## config.mk

```make
export PLATFORM = asap7
export DESIGN_NAME = wb_wport_arbiter
export DESIGN_NICKNAME = d
export VERILOG_FILES = /design/src/rtl/wb_wport_arbiter.sv
export SDC_FILE = /design/constraint.sdc
export NUM_CORES = 1
export LEC_CHECK = 0
export BUFFER_PORTS_ARGS = -buffer_cell BUFx2_ASAP7_75t_R
export CAP_MARGIN = 0
export CORE_ASPECT_RATIO = 0.5
export CORE_UTILIZATION = 48
export CORNER = BC
export CTS_BUF_LIST = BUFx8_ASAP7_75t_R
export CTS_CLUSTER_DIAMETER = 10
export CTS_CLUSTER_SIZE = 8
export DETAILED_ROUTE_END_ITERATION = 16
export GPL_TIMING_DRIVEN = 1
export PLACE_DENSITY = 0.75
export SETUP_SLACK_MARGIN = 40.0
export SLEW_MARGIN = 20
export SYNTH_ARGS = -nofsm -noshare
export SYNTH_HDL_FRONTEND = slang
export SYNTH_SLANG_ARGS = --single-unit
export TNS_END_PERCENT = 30
```

## constraint.sdc

```tcl
# times in ps, capacitances in fF
create_clock -name cpu_clk_50M -period 277 [get_ports cpu_clk_50M]
set_clock_uncertainty 20 [all_clocks]
set_input_delay 13.85 -clock cpu_clk_50M [delete_from_list [all_inputs] [get_ports cpu_clk_50M]]
set_output_delay 13.85 -clock cpu_clk_50M [all_outputs]
set_load 5 [all_outputs]
```

## src/rtl/wb_wport_arbiter.sv

```systemverilog
// Arbitrates the register-file write port between the pipeline writeback stage and a multi-cycle unit.
// Optional feature: define WPORT_BYPASS_EN to let an MCU result write straight through on an idle port.
module wb_wport_arbiter #(
   parameter int unsigned DEPTH      = 4,
   parameter int unsigned STARVE_MAX = 8
) (
   input  logic        cpu_clk_50M,
   input  logic        cpu_rst,
   input  logic        wb_wreg_i,
   input  logic [4:0]  wb_wa_i,
   input  logic [31:0] wb_wd_i,
   input  logic        mcu_valid_i,
   input  logic [4:0]  mcu_wa_i,
   input  logic [31:0] mcu_wd_i,
   output logic        mcu_ready_o,
   input  logic [4:0]  qry_addr_i,
   output logic        qry_hit_o,
   output logic        stall_o,
   output logic        rf_we_o,
   output logic [4:0]  rf_wa_o,
   output logic [31:0] rf_wd_o
);

   localparam int unsigned PTR_W = $clog2(DEPTH);
   localparam int unsigned CNT_W = PTR_W + 1;
   localparam int unsigned STV_W = 8;

   typedef struct packed {
      logic [4:0]  wa;
      logic [31:0] wd;
   } entry_t;

   entry_t             mem_q [DEPTH];
   logic [DEPTH-1:0]   vld_q, vld_d;
   logic [PTR_W-1:0]   rd_ptr_q, rd_ptr_d;
   logic [PTR_W-1:0]   wr_ptr_q, wr_ptr_d;
   logic [CNT_W-1:0]   cnt_q, cnt_d;
   logic [STV_W-1:0]   starve_q, starve_d;

   logic   pipe_busy;
   logic   fifo_empty;
   logic   accept;
   logic   bypass;
   logic   push;
   logic   pop;
   entry_t head;

   assign head = mem_q[rd_ptr_q];

   // Handshake, starvation stall and write-port grant
   always_comb begin
      pipe_busy   = wb_wreg_i && (wb_wa_i != 5'd0);
      fifo_empty  = (cnt_q == '0);
      mcu_ready_o = !cpu_rst && (cnt_q < CNT_W'(DEPTH));
      accept      = mcu_valid_i && mcu_ready_o;
      stall_o     = !cpu_rst && (starve_q == STV_W'(STARVE_MAX));
      bypass      = 1'b0;
`ifdef WPORT_BYPASS_EN
      bypass      = accept && (mcu_wa_i != 5'd0) && fifo_empty && !pipe_busy && !stall_o;
`else
      bypass      = 1'b0;
`endif
      push        = accept && (mcu_wa_i != 5'd0) && !bypass;
      pop         = 1'b0;
      rf_we_o     = 1'b0;
      rf_wa_o     = 5'd0;
      rf_wd_o     = 32'd0;
      if (!cpu_rst) begin
         if (stall_o) begin
            rf_we_o = 1'b1;
            rf_wa_o = head.wa;
            rf_wd_o = head.wd;
            pop     = 1'b1;
         end else if (pipe_busy) begin
            rf_we_o = 1'b1;
            rf_wa_o = wb_wa_i;
            rf_wd_o = wb_wd_i;
         end else if (!fifo_empty) begin
            rf_we_o = 1'b1;
            rf_wa_o = head.wa;
            rf_wd_o = head.wd;
            pop     = 1'b1;
         end else if (bypass) begin
            rf_we_o = 1'b1;
            rf_wa_o = mcu_wa_i;
            rf_wd_o = mcu_wd_i;
         end
      end
   end

   // Pending-write lookup for the ID interlock; only already-queued entries count
   always_comb begin
      qry_hit_o = 1'b0;
      for (int i = 0; i < int'(DEPTH); i++) begin
         if (vld_q[i] && (mem_q[i].wa == qry_addr_i)) begin
            qry_hit_o = 1'b1;
         end
      end
      if (cpu_rst || (qry_addr_i == 5'd0)) begin
         qry_hit_o = 1'b0;
      end
   end

   always_comb begin
      rd_ptr_d = rd_ptr_q + PTR_W'(pop);
      wr_ptr_d = wr_ptr_q + PTR_W'(push);
      cnt_d    = cnt_q + CNT_W'(push) - CNT_W'(pop);
      vld_d    = vld_q;
      if (pop) begin
         vld_d[rd_ptr_q] = 1'b0;
      end
      if (push) begin
         vld_d[wr_ptr_q] = 1'b1;
      end
      starve_d = starve_q;
      if (pop || fifo_empty) begin
         starve_d = '0;
      end else if (pipe_busy && (starve_q != STV_W'(STARVE_MAX))) begin
         starve_d = starve_q + STV_W'(1);
      end
   end

   always_ff @(posedge cpu_clk_50M) begin
      if (cpu_rst) begin
         vld_q    <= '0;
         rd_ptr_q <= '0;
         wr_ptr_q <= '0;
         cnt_q    <= '0;
         starve_q <= '0;
      end else begin
         vld_q    <= vld_d;
         rd_ptr_q <= rd_ptr_d;
         wr_ptr_q <= wr_ptr_d;
         cnt_q    <= cnt_d;
         starve_q <= starve_d;
      end
   end

   // Payload storage needs no reset: validity is tracked in vld_q
   always_ff @(posedge cpu_clk_50M) begin
      if (push) begin
         mem_q[wr_ptr_q] <= '{wa: mcu_wa_i, wd: mcu_wd_i};
      end
   end

endmodule

```

==> run summary <==
• **WP data arrival** 242 ps
• **HPWL reported at the end of detailed placement** 1.61 mm
• **worst skew pair latency** 51 ps
• **Avg Vias per Cell** 7.33
• **number of pins with negative max-slew slack in the final report** 0
• **Synthesized Nets** 1040
• **critical path's most frequent cell** BUFx6f_ASAP7_75t_R
• **FMAX** 3630 MHz
• **Final Instance Count excl. Fillers** 1362
• **commonest non-fill, non-tap cell in the layout** BUFx2_ASAP7_75t_R
• **data required time of the critical path** 243 ps
• **clock root cell** BUFx8_ASAP7_75t_R
• **CTS H-tree lvls** 4
• **clock sink total** 167
• **Warnings, synthesis** 1
• **synthesis-to-finish area growth** 25.3%
• **overall die area** 323 um2
• **number of instances in the placed design** 1113
• **vias** 9983
• **Non-Filler Cell Area, Final** 151 um2
• **drt drc** 0
• **RePlAce Congestion** 0.595
• **total of endpoints with negative setup slack in the final report** 0
• **number of nets still failing antenna checks after routing** 0
• **count of standard-cell rows** 41
• **CTS tree** built
• **net total in the final layout** 1351
• **clk buf depth** 2
• **headroom to the max-slew limit** 70.2%
• **count of buffer and inverter cells on the critical path** 4
• **Pre-antenna DRT Iters** 4
• **Leakage** 104 nW
• **cell area after synthesis** 121 um2
• **port bufs** 123
• **Slew @ Worst Pin** 95.4 ps
• **Seq cells post-synth** 167
• **commonest cells after routing, fill and taps aside** BUFx2_ASAP7_75t_R, AO21x1_ASAP7_75t_R, DFFHQNx1_ASAP7_75t_R
• **synthesized instance count** 956
• **largest net degree at the start of global routing** 49
• **starting DRC count in detailed routing** 173
• **worst hold path class** input port to register
• **Main synth FF type** DFFHQNx1_ASAP7_75t_R
• **category of cells accounting for the largest share of critical-path delay** compound AO/OA/AOI/OAI gates
• **Final period util** 99.5%
• **Slowest-stage cell, CP** DFFHQNx3_ASAP7_75t_R
• **ant diodes** 0
• **outcome** finished clean
• **start-to-end type of the worst setup path** register to output pin
• **setup repair after global routing missed its margin** true
• **endpoint type of the worst setup path** output pin
• **share of cells above drive strength 1** 45.9%
• **power density over the cells** 26100 nW/um2
• **setup TNS** 0 ps
• **Die Y** 13.2 um
• **hold violation count in the final report** 0
• **filler cell count** 1246
• **clock period minus worst slack** 276 ps
• **first-pass GRT wire length** 4.44 mm
• **number of CTS-inserted buffers** 17
• **fraction of registers with async set/reset** 0%
• **maximum cell stage delay along the critical path** 50 ps
• **critical path, cell by cell** BUFx6f, BUFx12f, BUFx6f, NAND2x1, OA211x2, AO21x1, AO32x1, BUFx3
• **peak supply drop** 11200 uV
• **GRT Overall Usage** 10.6%
• **clock slew seen by the registers of the worst setup and hold paths** 14 ps
• **Critical Path Source Type** register
• **CORE AREA** 247 um2
• **cell area after placement** 128 um2
• **Die X** 24.4 um
• **register area share after synthesis** 40.3%
• **post-synthesis cell type count** 41
• **CP Max Fanout** 8
• **number of global-route vias before repair** 9210
• **wire per inst** 2.17 um
• **Boundary Pins** 124
• **remaining global-route overflow** 0
• **total length of routed wires** 2.95 mm
• **starting utilization of the core area** 48.8%
• **mean instance size in the synthesized netlist** 0.126 um2
• **max-cap violations** 0
per-layer routing:
metal	part of all wire [%]	global-route usage [%]	wire [um]	vias to the layer above
M1	-	-	-	3859
M2	36	24.2	1050	5247
M3	48	21.3	1410	733
M4	12	2.55	358	144
M5	4.6	3.76	135	0
M6	0	0	0	0
M7	0	0	0	-
layout make-up:
type                            count  area (um2)  area share [%]
Timing Repair Buffer              361        30.4            20.1
Clock buffer                       20        3.50            2.31
Timing Repair inverter              1      0.0437          0.0289
Tap cell                           82        2.39            1.58
Clock inverter                     12        1.12           0.742
Inverter                           86        3.83            2.53
Sequential cell                   167        48.7            32.2
Multi-Input combinational cell    633        61.3            40.5
sequential cells by signal, indices dropped and copies added (netlist names):
register  count
wr_ptr_q      2
vld_q         4
rd_ptr_q      2
cnt_q         3
mem_q       148
starve_q      8
cell usage after synthesis, drive strengths merged (8+ instances only):
master  instances  area share, %
XOR2            8            1.1
AO21          230             17
INV            86            3.2
AO32           37            3.6
NOR2          115            8.3
AND2           86            6.2
XNOR2           9            1.2
NAND2          46            3.3
BUF            75            6.3
AND3           12            1.1
DFFHQN        167             40
OA211          39            3.8
stage by stage:
step	hold slack [ps]	total power [mW]	setup WS [ps]	util (%)
floorplan	-2.57	2.89	20.6	-
global placement	12.8	3.04	19.7	51.6
detailed placement	13.0	3.06	16.6	51.6
CTS	0.115	3.91	5.24	60.2
global route	0.811	4.06	-4.47	61.1
finish	1.51	3.95	1.36	61.1
logic make-up after synthesis:
family | synth area share [%]
XOR/XNOR | 2.26
flip-flops | 40.3
AO/OA/AOI/OAI | 26.9
AND/OR/NAND/NOR | 20.9
buffers and inverters | 9.47
adder cells (fa/ha/maj) | 0.169
power by group:
group / internal (mW) / leakage (nW) / switching [mW]
logic: 0.893 / 74.2 / 0.649
registers: 1.48 / 25.9 / 0.229
clock network: 0.347 / 3.68 / 0.350
tightest hold or removal path, delay by kind of cell:
kind	cells	cell delay (ps)
AO/OA/AOI/OAI	1	16
buffers and inverters	4	53
worst paths after layout:
check	start	to	slack (ps)	cells after the start
worst min register to register	vld_q[0]$_SDFF_PP0_	vld_q[0]$_SDFF_PP0_	23	1
worst max register to register	starve_q[1]$_SDFFE_PP0P_	cnt_q[2]$_SDFF_PP0_	5	10
worst min-delay path	mcu_wa_i[3]	mem_q[2][35]$_DFFE_PP_	2	5
worst max-delay path	rd_ptr_q[1]$_SDFF_PP0_	rf_wa_o[1]	1	8
repair_timing:
action,4_1_cts,5_1_grt
cloned,7,6
setup buffers,11,4
hold buffers,188,1
setup endpoints to repair,40,66
hold endpoints to repair,158,1
pin swaps,4,34
resized for setup,43,34
(Power assumes the default switching activity.)
